`src/rtl/mips_cpu_bus_master.sv`:
```
// mips_cpu_bus_master: CPU memory-stage initiator on a 32-bit word bus.
// Accepts one load/store at a time, issues an aligned read/write with byte
// enables, holds the command through waitrequest and returns extended load data.
module mips_cpu_bus_master (
    input  logic        clk,
    input  logic        reset_n,
    input  logic        req_valid,
    output logic        req_ready,
    input  logic [2:0]  req_op,
    input  logic [31:0] req_addr,
    input  logic [31:0] req_wdata,
    output logic        resp_valid,
    output logic        resp_err,
    output logic [31:0] resp_rdata,
    output logic [31:0] address,
    output logic        read,
    output logic        write,
    input  logic        waitrequest,
    output logic [31:0] writedata,
    output logic [3:0]  byteenable,
    input  logic [31:0] readdata
);

    localparam logic [2:0] OP_LB  = 3'd0;
    localparam logic [2:0] OP_LBU = 3'd1;
    localparam logic [2:0] OP_LH  = 3'd2;
    localparam logic [2:0] OP_LHU = 3'd3;
    localparam logic [2:0] OP_LW  = 3'd4;
    localparam logic [2:0] OP_SB  = 3'd5;
    localparam logic [2:0] OP_SH  = 3'd6;
    localparam logic [2:0] OP_SW  = 3'd7;

    typedef enum logic [2:0] {
        IDLE    = 3'd0,
        RD_CMD  = 3'd1,
        RD_DATA = 3'd2,
        WR_CMD  = 3'd3,
        RESP    = 3'd4,
        ERR     = 3'd5
    } state_t;

    state_t      state, state_nxt;
    logic [2:0]  op_q;
    logic [1:0]  off_q;

    // Halfwords must be 2-byte aligned, words 4-byte aligned; bytes never fault.
    function automatic logic is_misaligned(input logic [2:0] op, input logic [1:0] off);
        logic bad;
        bad = 1'b0;
        case (op)
            OP_LH, OP_LHU, OP_SH: bad = off[0];
            OP_LW, OP_SW:         bad = (off != 2'b00);
            default:              bad = 1'b0;
        endcase
        return bad;
    endfunction

    function automatic logic is_load(input logic [2:0] op);
        return (op < OP_SB);
    endfunction

    // Little-endian lane selection: byte offset k drives byteenable[k].
    function automatic logic [3:0] lane_enable(input logic [2:0] op, input logic [1:0] off);
        logic [3:0] be;
        case (op)
            OP_LB, OP_LBU, OP_SB: be = 4'b0001 << off;
            OP_LH, OP_LHU, OP_SH: be = off[1] ? 4'b1100 : 4'b0011;
            default:              be = 4'b1111;
        endcase
        return be;
    endfunction

    // Replicating the store data into every lane avoids an offset-dependent shifter;
    // the byte enables pick out the lanes that matter.
    function automatic logic [31:0] lane_replicate(input logic [2:0] op, input logic [31:0] wd);
        logic [31:0] r;
        case (op)
            OP_SB:   r = {4{wd[7:0]}};
            OP_SH:   r = {2{wd[15:0]}};
            default: r = wd;
        endcase
        return r;
    endfunction

    // Pull the addressed lane(s) out of the bus word and sign/zero extend.
    function automatic logic [31:0] load_extend(input logic [2:0] op, input logic [1:0] off,
                                                input logic [31:0] data);
        logic [31:0] shifted;
        logic [7:0]  b;
        logic [15:0] h;
        logic [31:0] r;
        shifted = data >> {off, 3'b000};
        b       = shifted[7:0];
        h       = off[1] ? data[31:16] : data[15:0];
        case (op)
            OP_LB:   r = {{24{b[7]}}, b};
            OP_LBU:  r = {24'd0, b};
            OP_LH:   r = {{16{h[15]}}, h};
            OP_LHU:  r = {16'd0, h};
            default: r = data;
        endcase
        return r;
    endfunction

    // State register.
    always_ff @(posedge clk or negedge reset_n) begin
        if (!reset_n) state <= IDLE;
        else          state <= state_nxt;
    end

    // Next-state logic for the single outstanding transaction.
    always_comb begin
        state_nxt = state;
        case (state)
            IDLE: begin
                if (req_valid) begin
                    if (is_misaligned(req_op, req_addr[1:0])) state_nxt = ERR;
                    else if (is_load(req_op))                 state_nxt = RD_CMD;
                    else                                      state_nxt = WR_CMD;
                end
            end
            RD_CMD:  if (!waitrequest) state_nxt = RD_DATA;
            RD_DATA: state_nxt = RESP;
            WR_CMD:  if (!waitrequest) state_nxt = RESP;
            RESP:    state_nxt = IDLE;
            ERR:     state_nxt = IDLE;
            default: state_nxt = IDLE;
        endcase
    end

    // Request capture at acceptance and result capture on the way into RESP/ERR;
    // resp_rdata only changes at the edge that starts a response, so it holds between them.
    always_ff @(posedge clk or negedge reset_n) begin
        if (!reset_n) begin
            op_q       <= 3'd0;
            off_q      <= 2'd0;
            address    <= 32'd0;
            byteenable <= 4'd0;
            writedata  <= 32'd0;
            resp_rdata <= 32'd0;
        end else begin
            case (state)
                IDLE: begin
                    if (req_valid) begin
                        if (is_misaligned(req_op, req_addr[1:0])) begin
                            resp_rdata <= 32'd0;
                        end else begin
                            op_q       <= req_op;
                            off_q      <= req_addr[1:0];
                            address    <= {req_addr[31:2], 2'b00};
                            byteenable <= lane_enable(req_op, req_addr[1:0]);
                            writedata  <= lane_replicate(req_op, req_wdata);
                        end
                    end
                end
                RD_DATA: resp_rdata <= load_extend(op_q, off_q, readdata);
                WR_CMD:  if (!waitrequest) resp_rdata <= 32'd0;
                default: ;
            endcase
        end
    end

    // Handshake and command strobes decode straight from the state register.
    assign req_ready  = (state == IDLE);
    assign read       = (state == RD_CMD);
    assign write      = (state == WR_CMD);
    assign resp_valid = (state == RESP) || (state == ERR);
    assign resp_err   = (state == ERR);

endmodule

```
`config.mk`:
```
export PLATFORM = asap7
export DESIGN_NAME = mips_cpu_bus_master
export DESIGN_NICKNAME = d
export VERILOG_FILES = /design/src/rtl/mips_cpu_bus_master.sv
export SDC_FILE = /design/constraint.sdc
export NUM_CORES = 1
export LEC_CHECK = 0
export BUFFER_PORTS_ARGS = -buffer_cell BUFx2_ASAP7_75t_R
export CAP_MARGIN = 0
export CORE_AREA = 2 2 25.5 14
export CORNER = TC
export CTS_CLUSTER_SIZE = 20
export DETAILED_ROUTE_END_ITERATION = 6
export DIE_AREA = 0 0 27.5 16
export SYNTH_ARGS = -nofsm -noshare
export SYNTH_HDL_FRONTEND = slang
export SYNTH_SLANG_ARGS = --single-unit
```
`constraint.sdc`:
```
# times in ps, capacitances in fF
create_clock -name clk -period 257 [get_ports clk]
set_input_delay 51.4 -clock clk [delete_from_list [all_inputs] [get_ports clk]]
set_output_delay 51.4 -clock clk [all_outputs]
set_load 1 [all_outputs]
```
Word level (Yosys, flattened, before mapping)
Index checks and enable logic that the tools add are counted.
Storage, ports and cells
  bits in registers: 106
  word-level logic and storage cells: 60
Cells by class
  order comparisons: 1
  equality and inequality tests: 19
  shifts and indexed selects: 2
  mux-type cells: 18
  bitwise logic cells: 1
  reductions and logical operators: 12
Operator list (number)
  $pmux W32 S4: 1
  $mux W32: 3
  $pmux W32 S3: 1
  $pmux W32 S2: 1
  $shr A32 B5 Y8: 1
  $eq A3 B2 Y1 const B: 6
  $eq A3 B3 Y1 const B: 6
  $mux W16: 1
  $mux W3: 4
  $pmux W3 S4: 1
  $eq A3 B1 Y1 const B: 3
  $logic_not A3 Y1: 3
  $pmux W4 S2: 1
  $ne A2 B2 Y1 const B: 3
  $reduce_and A3 Y1: 2
  $reduce_or A3 Y1: 2
  $mux W4: 1
  $reduce_and A4 Y1: 1
  $shl A1 B2 Y4 const A: 1
  $lt A3 B3 Y1 const B: 1
  $reduce_bool A3 Y1: 1
  $mux W1: 2
  $mux W2: 1
  $ne A2 B1 Y1 const B: 1
  5 further kinds: 5

Depth between registers and ports, before layout
Gate-level depths: netlist of the first run.
  depth in word-level cells: 8
  gate-level depth with buffers: 7

Worst setup path before layout of the first run
Ideal clock, no wire load.
  path type: register to register
  start: register state[2]
  end: register address[25]
  library setup time: 18.8 ps
  data arrival time: 238.9 ps
  data required time: 238.2 ps
  setup slack: -0.8 ps
  cell stages (with the launch flop): 7
  path buffers: 2
  path through: DFFASRHQNx1 > AND3x4 > INVx2 > AO211x2 > BUFx3 > BUFx2 > OA21x2
Between the ends
  longest elaborated chain between the ends: 2
Ends and longest elaborated chain
  start: declaration: line 42  | state_t state, state_nxt;
  start signal: assignment: line 108  | else state <= state_nxt;
  $logic_not A3 Y1
  via req_ready: line 8  | output logic req_ready,
  $reduce_and A3 Y1 (no line)
  end signal: assignment: line 150  | address <= {req_addr[31:2], 2'b00};
  end: declaration: line 15  | output logic [31:0] address,
The timed path passes the listed nets, and every way through them passes these cells.
A chain may end at the register's enable or synchronous reset.

Worst setup path in the final report of the first run
  start: register state[0]
  end: register writedata[3]
Between the ends
  longest elaborated chain between the ends: 2
Ends and longest elaborated chain
  $logic_not A3 Y1: line 142  | case (state)
  $reduce_and A3 Y1 (no line)
  end signal: assignment: line 152  | writedata <= lane_replicate(req_op, req_wdata);
  end: declaration: line 19  | output logic [31:0] writedata,
Every way passes these cells.

==> metrics.md, run 1 <==
| Metric | Value |
|---|---|
| Result of the run | finished, violations left |
| Failing checks | setup timing |
| Top-level port count | 208 |
| Share of the clock period used by the worst path after layout | 1.03 |
| Count of final max-slew check failures | 0 |
| Classification of the worst-slack hold path | input port to register |
| Adder-cell area share of the yosys netlist | 0 |
| Synth Instances | 594 |
| Share of cells above drive strength 1 | 0.424 |
| CP Data Required Time | 298 ps |
| Part of the Yosys area used for sequential elements | 0.490 |
| Critical hold path startpoint | req_addr[25] |
| Cell taking the most area after synthesis | DFFASRHQNx1_ASAP7_75t_R |
| R2r worst-path depth | 8 |
| Maximum fanout encountered on the critical timing path | 6 |
| Count of placed standard cells including taps | 997 |
| Starting density of the core | 0.302 |
| Number of cells on the worst hold path | 2 |
| Routed length on M2 | 843 µm |
| Number of global-route vias before repair | 6,500 |
| Number of vias per cell after detailed routing | 6.81 |
| R2R Setup Slk | -7 ps |
| Final Hold Vio Count | 0 |
| Endpoints failing setup | 65 |
| Residual overflow from global routing | 0 |
| RePlAce Congestion | 0.551 |
| Post-Synthesis Mean Instance Area | 0.138 µm² |
| Largest cells by area after synthesis | DFFASRHQNx1_ASAP7_75t_R 49%, AO21x1_ASAP7_75t_R 7.8%, INVx1_ASAP7_75t_R 5.9% |
| Synth warnings | 1 |
| Crit start category | register |
| Antenna diode count | 0 |
| Area inside the core boundary | 272 µm² |
| Dpl hpwl | 1970 µm |
| Number of levels the H-tree was split into | 3 |
| Register clock-pin slew on the reported worst setup and hold paths | 21 ps |
| Count of standard-cell rows | 43 |
| Final layout net count | 1,050 |
| Fin Clk Skew | 4.52 ps |
| Fraction of the mapped netlist area in simple logic gates | 0.163 |
| Worst Hold End | address[25] |
| Iteration count of the initial detailed-routing pass | 4 |
| Final critical delay including setup and external delays | 264 ps |
| Post-synthesis cell area | 82.1 µm² |
| Die Height | 16 µm |
| Number of synthesized register bits | 106 |
| Achievable clock frequency | 3.79 GHz |
| Reg-to-Reg End | writedata[3] |
| Worst supply voltage drop on vdd | 0.00699 V |
| Pre-CTS setup slack | -6.63 ps |
| Share of the synthesized area in the top cell type | 0.490 |
| Worst-skew pair later-pin latency | 59 ps |
| First-pass GRT wire length | 3720 µm |
| Top sig layer | M5 |
| Smallest setup slack after layout | -6.70 ps |
| TritonCTS Buffers | 9 |
| Number of sinks on the clock net | 106 |
| Data arrival time of the critical path | 305 ps |
| Final Power | 2.67 mW |
| Post-route insts no fill | 1,038 |
| Number of distinct standard cells referenced by the synthesized netlist | 34 |
| Area growth from synthesis to layout | 38.7% |
| Kind of critical path | register to register |
| Dominant combinational cell family by area after synthesis | compound AO/OA/AOI/OAI gates |
| Die Width | 27.5 µm |
| Clock root buffer | BUFx8_ASAP7_75t_R |
| Final Routed Wirelength | 2560 µm |
| Launching element of the worst setup path | state[0] |
| Final routed DRC violation total | 0 |
| Origin of the critical flop-to-flop path | state[0] |
| Synth Flop Type | DFFASRHQNx1_ASAP7_75t_R |
| WL per Instance | 2.47 µm |
| Reported leakage power | 87.5 nW |
| Area of the die | 440 µm² |
| M4 wire length | 214 µm |
| Violation count after the first detailed-routing iteration | 154 |
| Maximum number of pins on one net before global-route repair | 36 |
| Kind of end point of the critical path | register |
| Max-Slew Margin vs Limit | 0.606 |
| Unrepaired setup endpoints after global routing | true |
| TritonCTS clock tree | built |
| Xor/xnor cell area share of the yosys netlist | 0.00409 |
| Compound-cell area share of the yosys netlist | 0.244 |
| Total via count in the routed design | 7,067 |
| Total of buffers placed on input and output ports | 205 |
| MaxCap Viol Count | 0 |
| Post-synth ARST share | 1.00 |
| M3 Wirelength | 1290 µm |
| Count of antenna-violating nets left after detailed routing | 0 |
| CTS max path bufs | 2 |
| Cell area power density | 23,400 mW/mm² |
| Slew at the pin with the worst max-slew slack | 126 ps |
| Total global routing track utilization | 0.0669 |
| Fill cell total of the finished layout | 1,390 |
==> registers in the layout, indices dropped and copies added, names as in the netlist <==
register and flops:
state 3, op_q 3, address 30, writedata 32, resp_rdata 32, off_q 2, byteenable 4
==> routing by layer <==
metal  global-route usage  vias up
M2                  0.123     3844
M3                  0.139      457
M7                      0        -
M4                 0.0283      200
M1                      -     2566
M5                 0.0364        0
M6                      0        0
==> kinds of logic (layout without fill, tap and decap cells) <==
| logic type | after synthesis | count (layout) |
|---|---|---|
| other | 2 | 108 |
| buffers and inverters | 150 | 401 |
| AOI/OAI and AO/OA | 183 | 184 |
| xor gates and xnor gates | 2 | 2 |
| DFF | 106 | 106 |
| and+or+nand+nor | 151 | 151 |
==> critical path, cell delays in order, from the launching register on <==
cell and delay (ps):
DFFASRHQNx1_ASAP7_75t_R 64, BUFx3_ASAP7_75t_R 24, AND3x4_ASAP7_75t_R 30, INVx4_ASAP7_75t_R 8, AO211x2_ASAP7_75t_R 29, BUFx6f_ASAP7_75t_R 27, BUFx12f_ASAP7_75t_R 25, NAND2x1_ASAP7_75t_R 11
OA21x2_ASAP7_75t_R 24
==> through the flow <==
stage | instance area (µm²) | TNS (ps) | hold slack [ps] | util
3_3_place_gp | 106 | -18.6 | 56.5 | 0.389
6_report | 114 | -243 | 14.2 | 0.419
2_1_floorplan | 86.8 | 0 | 30.2 | -
5_1_grt | 114 | -673 | 9.77 | 0.419
4_1_cts | 110 | -151 | 1.93 | 0.403
3_5_place_dp | 106 | -163 | 56.6 | 0.389
==> layout by cell type, fill, tap and decap left out, types with 3 or more instances in the layout <==
master | synthesis | routed
DFFASRHQNx1_ASAP7_75t_R | 106 | 106
INVx6_ASAP7_75t_R | 0 | 4
TIEHIx1_ASAP7_75t_R | 1 | 106
OA211x2_ASAP7_75t_R | 11 | 11
OAI22x1_ASAP7_75t_R | 8 | 8
AO21x1_ASAP7_75t_R | 73 | 73
AOI21x1_ASAP7_75t_R | 10 | 10
OR3x1_ASAP7_75t_R | 3 | 3
BUFx3_ASAP7_75t_R | 3 | 40
AND2x2_ASAP7_75t_R | 33 | 32
AND3x1_ASAP7_75t_R | 52 | 52
NAND2x1_ASAP7_75t_R | 52 | 35
AO221x1_ASAP7_75t_R | 31 | 31
NAND2x2_ASAP7_75t_R | 0 | 17
NOR2x1_ASAP7_75t_R | 5 | 4
BUFx6f_ASAP7_75t_R | 4 | 18
BUFx2_ASAP7_75t_R | 30 | 202
INVx1_ASAP7_75t_R | 111 | 110
BUFx8_ASAP7_75t_R | 0 | 9
OA21x2_ASAP7_75t_R | 42 | 43
BUFx12f_ASAP7_75t_R | 0 | 10
==> layout make-up <==
type / count / area, µm² / area share
sequential: 106 / 40.2 / 0.353
inverter: 113 / 5.03 / 0.0442
tap: 86 / 2.51 / 0.0220
multi-input combinational: 337 / 35.0 / 0.307
clock buffer: 10 / 1.78 / 0.0156
clock inverter: 6 / 0.860 / 0.00755
tie: 108 / 4.72 / 0.0415
timing repair buffer: 272 / 23.8 / 0.209
==> power breakdown <==
group | switching (mW) | total [mW] | internal, mW
registers | 0.127 | 0.888 | 0.761
clock network | 0.193 | 0.346 | 0.153
logic | 0.660 | 1.43 | 0.772
==> how the worst max path moves through the flow <==
stage                                to  slack (ps)  cells past startpoint
final                      writedata[3]          -7                      8
after global routing              write         -16                      4
after CTS                         write          -8                      4
after detailed placement  byteenable[3]          -7                      7
after global placement          op_q[0]          -4                      7
after floorplan           byteenable[3]         0.2                      6
==> synth_stat cells, types with 8 or more instances <==
| cell | n |
|---|---|
| INVx1_ASAP7_75t_R | 111 |
| AND3x1_ASAP7_75t_R | 52 |
| BUFx2_ASAP7_75t_R | 30 |
| AND2x2_ASAP7_75t_R | 33 |
| OA211x2_ASAP7_75t_R | 11 |
| AOI21x1_ASAP7_75t_R | 10 |
| AO221x1_ASAP7_75t_R | 31 |
| OA21x2_ASAP7_75t_R | 42 |
| AO21x1_ASAP7_75t_R | 73 |
| NAND2x1_ASAP7_75t_R | 52 |
| DFFASRHQNx1_ASAP7_75t_R | 106 |
| OAI22x1_ASAP7_75t_R | 8 |
==> timing repair <==
action                                  CTS  global route
setup buffers                             7             7
cloned                                    2             8
gates resized for setup                  14            49
pin swaps                                 2             8
hold buffers                              0             1
endpoints found under the setup margin   72            99
endpoints found under the hold margin     0             6
Note: power is estimated with default switching activity, not from simulation.
==> run 2, diff against run 1 <==
--- a/config.mk
+++ b/config.mk
@@ -7,11 +7,11 @@
 export LEC_CHECK = 0
 export BUFFER_PORTS_ARGS = -buffer_cell BUFx2_ASAP7_75t_R
 export CAP_MARGIN = 0
-export CORE_AREA = 2 2 25.5 14
+export CORE_AREA = 2 2 27.8 15.2
 export CORNER = TC
 export CTS_CLUSTER_SIZE = 20
 export DETAILED_ROUTE_END_ITERATION = 6
-export DIE_AREA = 0 0 27.5 16
+export DIE_AREA = 0 0 29.8 17.2
 export SYNTH_ARGS = -nofsm -noshare
 export SYNTH_HDL_FRONTEND = slang
 export SYNTH_SLANG_ARGS = --single-unit
==> metrics.md, run 2 (synthesis results as in run 1) <==
| Metric | Value |
|---|---|
| CP max stage cell | DFFASRHQNx1_ASAP7_75t_R |
| Worst setup endpoint | resp_err |
| Critical path's top delay family | buffers and inverters |
| Final Power | 2.76 mW |
| Failing checks | setup timing |
| Share of the clock period used by the worst path after layout | 1.06 |
| Fin Clk Skew | 4.42 ps |
| CP Data Required Time | 206 ps |
| Top-level port count | 208 |
| Max-Slew Margin vs Limit | 0.745 |
| Total of buffers placed on input and output ports | 205 |
| M3 Wirelength | 1130 µm |
| Area taken by flip-flops and latches | 40.2 µm² |
| Achievable clock frequency | 3.69 GHz |
| Clock network fraction of total power | 0.127 |
| Endpoints failing setup | 9 |
| Count of final max-slew check failures | 0 |
| Worst-skew pair later-pin latency | 60 ps |
| Reg-to-Reg End | resp_rdata[1] |
| Result of the run | finished, violations left |
| Die Height | 17.2 µm |
| Data arrival time of the critical path | 220 ps |
| Crit start category | register |
| Kind of end point of the critical path | output port |
| Dpl hpwl | 2160 µm |
| Die Width | 29.8 µm |
| R2r worst-path depth | 8 |
| Final routed DRC violation total | 0 |
| Origin of the critical flop-to-flop path | state[0] |
| Cell area power density | 23,600 mW/mm² |
| Smallest setup slack after layout | -14.2 ps |
| Seq pwr share | 0.319 |
| Classification of the worst-slack hold path | input port to register |
| RePlAce Congestion | 0.574 |
| NetSw | 1.02 mW |
| Final critical delay including setup and external delays | 271 ps |
| Post-route insts no fill | 1,082 |
| Final layout net count | 1,059 |
| Final core utilization | 0.351 |
| R2R Setup Slk | -0.9 ps |
| Unrepaired setup endpoints after global routing | true |
| Area of the die | 513 µm² |
| Count of antenna-violating nets left after detailed routing | 0 |
| Iteration count of the initial detailed-routing pass | 4 |
| Total via count in the routed design | 7,229 |
| Violation count after the first detailed-routing iteration | 168 |
| Kind of critical path | register to output port |
| Maximum number of pins on one net before global-route repair | 44 |
| MaxCap Viol Count | 0 |
| Count of standard-cell rows | 48 |
| Clock root buffer | BUFx8_ASAP7_75t_R |
| Area growth from synthesis to layout | 42.4% |
| Fill cell total of the finished layout | 1,632 |
| Residual overflow from global routing | 0 |
| Cells along the critical path | BUFx3 -> INVx2 -> BUFx6f -> AND3x1 -> BUFx3 |
| Area used by multi-input combinational logic | 34.9 µm² |
| Top library cells by usage in the layout, fill and taps aside | 202 x BUFx2_ASAP7_75t_R, 108 x INVx1_ASAP7_75t_R, 106 x DFFASRHQNx1_ASAP7_75t_R, 106 x TIEHIx1_ASAP7_75t_R, 72 x AO21x1_ASAP7_75t_R |
| Total global routing track utilization | 0.0636 |
| Antenna diode count | 0 |
| Peak per-stage delay on the critical path | 63 ps |
| CTS max path bufs | 2 |
| M4 wire length | 343 µm |
| Number of cells on the worst hold path | 2 |
| Switching part of the total power | 0.369 |
| Final Hold Vio Count | 0 |
| Share of cells above drive strength 1 | 0.422 |
| Reported leakage power | 90.7 nW |
| Most common cell after layout, fill and taps aside | BUFx2_ASAP7_75t_R |
| Launching element of the worst setup path | state[0] |
| Final Routed Wirelength | 2880 µm |
| Count of placed standard cells including taps | 1,036 |
| Worst path buffer plus inverter count | 4 |
| TritonCTS Buffers | 9 |
| Internal power contribution | 1.74 mW |
| Number of logic stages on the critical path including buffering | 5 |
| WL per Instance | 2.66 µm |
| Number of levels the H-tree was split into | 3 |
| First-pass GRT wire length | 4000 µm |
| Starting density of the core | 0.246 |
| Number of vias per cell after detailed routing | 6.68 |
| Maximum fanout encountered on the critical timing path | 5 |
| Largest regs | resp_rdata x32, writedata x32, address x30 |
| Share of power burned in combinational logic | 0.554 |
| TritonCTS clock tree | built |
| Area inside the core boundary | 333 µm² |
| Number of global-route vias before repair | 6,541 |
| Number of sinks on the clock net | 106 |
| Slew at the pin with the worst max-slew slack | 81.7 ps |
| Critical Path Most Common Cell | BUFx3_ASAP7_75t_R |
| Register clock-pin slew on the reported worst setup and hold paths | 24 ps |
| Worst supply voltage drop on vdd | 0.00483 V |
| Routed length on M2 | 1190 µm |
run 2: cell count changes in the layout (fill, tap and decap cells not counted), moves of 3 or more:
cell,before,now
BUFx16f_ASAP7_75t_R,0,4
BUFx3_ASAP7_75t_R,40,47
BUFx6f_ASAP7_75t_R,18,14
CKINVDCx5p33_ASAP7_75t_R,0,3
INVx6_ASAP7_75t_R,4,1
NAND2x1_ASAP7_75t_R,35,45
NAND2x2_ASAP7_75t_R,17,7
run 2: stage by stage:
| step | hold slack [ps] | setup slack (ps) | area (µm²) | TNS, ps |
|---|---|---|---|---|
| after floorplan | 30.2 | 0.159 | 86.8 | 0 |
| after global placement | 57.0 | -7.47 | 107 | -63.8 |
| after detailed placement | 57.3 | -7.67 | 107 | -112 |
| after CTS | 9.53 | -17.1 | 112 | -63.4 |
| after global routing | 8.56 | -25.0 | 117 | -360 |
| final | 13.1 | -14.2 | 117 | -45.4 |
run 2: worst min-delay path by stage:
stage                        start             end  slack, ps
floorplan                  reset_n     address[10]         30
global placement     resp_rdata[8]   resp_rdata[8]         57
detailed placement  resp_rdata[15]  resp_rdata[15]         57
CTS                   req_addr[25]     address[25]         10
global route          req_addr[25]     address[25]          9
finish                readdata[16]  resp_rdata[16]         13
run 2: timing repair:
action | CTS | global route
hold buffers | 1 | 0
gates cloned | 3 | 11
pin swaps | 2 | 17
resized for setup | 15 | 46
endpoints found under the hold margin | 15 | 0
setup endpoints to repair | 27 | 95
setup buffers | 6 | 9
run 2: power groups by stage:
stage | registers (mW) | clock network (mW) | logic [mW]
2_1_floorplan | 0.873 | 0 | 0.877
3_3_place_gp | 0.888 | 0 | 1.32
3_5_place_dp | 0.887 | 0 | 1.32
4_1_cts | 0.875 | 0.361 | 1.38
5_1_grt | 0.893 | 0.376 | 1.61
6_report | 0.880 | 0.352 | 1.53
run 2: per-layer routing:
metal,global-route usage,part of all wire
M7,0,0
M6,0,0
M5,0.0309,0.076
M4,0.0367,0.12
M3,0.105,0.39
M2,0.143,0.41
run 2: worst register-to-register path: cells and delay by family, from the launching register on:
kind / cells / stage delay [ps]
buffers and inverters: 4 / 79
AO/OA/AOI/OAI: 3 / 69
flip-flops: 1 / 63
AND/OR/NAND/NOR: 1 / 31
run 2: final cells by class:
type | count | area share
inverters | 113 | 0.0439
repair inverters | 1 | 0.00125
repair buffers | 279 | 0.216
tie cells | 108 | 0.0404
clock buffers | 10 | 0.0152
well taps | 121 | 0.0302
flip-flops and latches | 106 | 0.344
multi-input cells | 338 | 0.298
clock inverters | 6 | 0.0110
==> run 3, diff against run 2 <==
--- a/config.mk
+++ b/config.mk
@@ -12,6 +12,7 @@
 export CTS_CLUSTER_SIZE = 20
 export DETAILED_ROUTE_END_ITERATION = 6
 export DIE_AREA = 0 0 29.8 17.2
+export RECOVER_POWER = 50
 export SYNTH_ARGS = -nofsm -noshare
 export SYNTH_HDL_FRONTEND = slang
 export SYNTH_SLANG_ARGS = --single-unit
==> metrics.md, run 3 (synthesis results as in run 1) <==
| Metric | Value |
|---|---|
| Slew at the pin with the worst max-slew slack | 121 ps |
| Area used by multi-input combinational logic | 34.9 µm² |
| Total via count in the routed design | 7,224 |
| Share of cells above drive strength 1 | 0.422 |
| Most crowded layer after global routing | M2 |
| Register clock-pin slew on the reported worst setup and hold paths | 24 ps |
| Final core utilization | 0.350 |
| Origin of the critical flop-to-flop path | state[0] |
| Share of the clock period used by the worst path after layout | 1.06 |
| Starting density of the core | 0.246 |
| Smallest setup slack after layout | -14.2 ps |
| Count of standard-cell rows | 48 |
| Result of the run | finished, violations left |
| Number of sinks on the clock net | 106 |
| Number of global-route vias before repair | 6,541 |
| Top library cells by usage in the layout, fill and taps aside | 209 x BUFx2_ASAP7_75t_R, 108 x INVx1_ASAP7_75t_R, 106 x DFFASRHQNx1_ASAP7_75t_R, 106 x TIEHIx1_ASAP7_75t_R, 72 x AO21x1_ASAP7_75t_R |
| Data arrival time of the critical path | 220 ps |
| Area growth from synthesis to layout | 42.1% |
| RePlAce Congestion | 0.574 |
| Fin Clk Skew | 4.41 ps |
| Worst setup endpoint | resp_err |
| Total global routing track utilization | 0.0636 |
| Final Power | 2.76 mW |
| Pre-CTS setup slack | -7.67 ps |
| Worst supply voltage drop on vdd | 0.00483 V |
| TritonCTS Buffers | 9 |
| Number of vias per cell after detailed routing | 6.68 |
| M3 global-route usage | 0.105 |
| CP Data Required Time | 206 ps |
| Antenna diode count | 0 |
| Worst-skew pair later-pin latency | 60 ps |
| R2r worst-path depth | 8 |
| Most common cell after layout, fill and taps aside | BUFx2_ASAP7_75t_R |
| Count of final max-slew check failures | 0 |
| Maximum fanout encountered on the critical timing path | 5 |
| Total of buffers placed on input and output ports | 205 |
| Fill cell total of the finished layout | 1,638 |
| Unrepaired setup endpoints after global routing | true |
| Largest regs | resp_rdata x32, writedata x32, address x30 |
| Residual overflow from global routing | 0 |
| TritonCTS clock tree | built |
| Max-Slew Margin vs Limit | 0.622 |
| Final Hold Vio Count | 0 |
| Failing checks | setup timing |
| Launching element of the worst setup path | state[0] |
| R2R Setup Slk | -0.9 ps |
| Dpl hpwl | 2160 µm |
| Area of the die | 513 µm² |
| MaxCap Viol Count | 0 |
| M2 Use GR | 0.143 |
| Reported leakage power | 90.3 nW |
| Area inside the core boundary | 333 µm² |
| Area taken by flip-flops and latches | 40.2 µm² |
| Cell area power density | 23,600 mW/mm² |
| Final Routed Wirelength | 2880 µm |
| Top-level port count | 208 |
| Final total negative setup slack | -45.5 ps |
| Iteration count of the initial detailed-routing pass | 4 |
| Die Height | 17.2 µm |
| Number of levels the H-tree was split into | 3 |
| Reg-to-Reg End | resp_rdata[1] |
| M4 Use GR | 0.0367 |
| Kind of end point of the critical path | output port |
| Clock root buffer | BUFx8_ASAP7_75t_R |
| Die Width | 29.8 µm |
| First-pass GRT wire length | 4000 µm |
| Maximum number of pins on one net before global-route repair | 44 |
| Violation count after the first detailed-routing iteration | 168 |
| Achievable clock frequency | 3.69 GHz |
| CTS max path bufs | 2 |
| Final layout net count | 1,059 |
| Count of antenna-violating nets left after detailed routing | 0 |
| Final critical delay including setup and external delays | 271 ps |
| Kind of critical path | register to output port |
| Classification of the worst-slack hold path | input port to register |
| Crit start category | register |
| Final routed DRC violation total | 0 |
| Endpoints failing setup | 9 |
| WL per Instance | 2.66 µm |
==> run 3: cell count changes in the layout (fill, tap and decap cells not counted) <==
cell	delta
BUFx2_ASAP7_75t_R	+7
BUFx3_ASAP7_75t_R	-6
BUFx10_ASAP7_75t_R	-1
==> run 3: how the worst min path moves through the flow <==
stage	startpoint	to	cells past startpoint
after CTS	req_addr[25]	address[25]	2
after detailed placement	resp_rdata[15]	resp_rdata[15]	1
after global placement	resp_rdata[8]	resp_rdata[8]	1
final	readdata[16]	resp_rdata[16]	2
after floorplan	reset_n	address[10]	0
after global routing	req_addr[25]	address[25]	2
==> run 3: layout make-up <==
cell class                      count  share of cell area
Sequential cell                   106               0.344
Multi-Input combinational cell    338               0.299
Timing Repair Buffer              279               0.214
Inverter                          113              0.0440
Tie cell                          108              0.0405
Tap cell                          121              0.0302
Clock buffer                       10              0.0152
Clock inverter                      6              0.0110
Timing Repair inverter              1             0.00125
==> run 3: metal layers <==
| metal | vias to the layer above | part of all wire | routed length, µm |
|---|---|---|---|
| M7 | - | 0 | 0 |
| M1 | 2586 | - | - |
| M4 | 165 | 0.12 | 346 |
| M3 | 513 | 0.39 | 1130 |
| M6 | 0 | 0 | 0 |
| M2 | 3960 | 0.41 | 1190 |
| M5 | 0 | 0.076 | 218 |
==> run 3: metrics by stage <==
stage / hold slack (ps) / instance area (µm²) / instances
floorplan: 30.2 / 86.8 / 700
global placement: 57.0 / 107 / 1036
detailed placement: 57.3 / 107 / 1036
CTS: 9.53 / 112 / 1062
global route: 8.56 / 117 / 1082
finish: 13.1 / 117 / 1082
==> run 3: what timing repair did <==
action | 4_1_cts | 5_1_grt
cloned | 3 | 11
setup buffers | 6 | 9
endpoints found under the setup margin | 27 | 95
endpoints found under the hold margin | 15 | 0
hold buffers | 1 | 0
gates resized for setup | 15 | 46
pin swaps | 2 | 17
==> run 3: critical path: stages (launching register included) <==
cell and delay [ps]:
DFFASRHQNx1_ASAP7_75t_R 63, BUFx3_ASAP7_75t_R 25, INVx2_ASAP7_75t_R 9, BUFx6f_ASAP7_75t_R 17, AND3x1_ASAP7_75t_R 27, BUFx3_ASAP7_75t_R 19
==> run 3: power by group <==
part | switching [mW] | total [mW] | leakage (nW) | internal, mW
Clock | 0.199 | 0.352 | 3.29 | 0.153
Combinational | 0.699 | 1.53 | 68.8 | 0.827
Sequential | 0.119 | 0.880 | 18.1 | 0.761
Total | 1.02 | 2.76 | 90.3 | 1.74
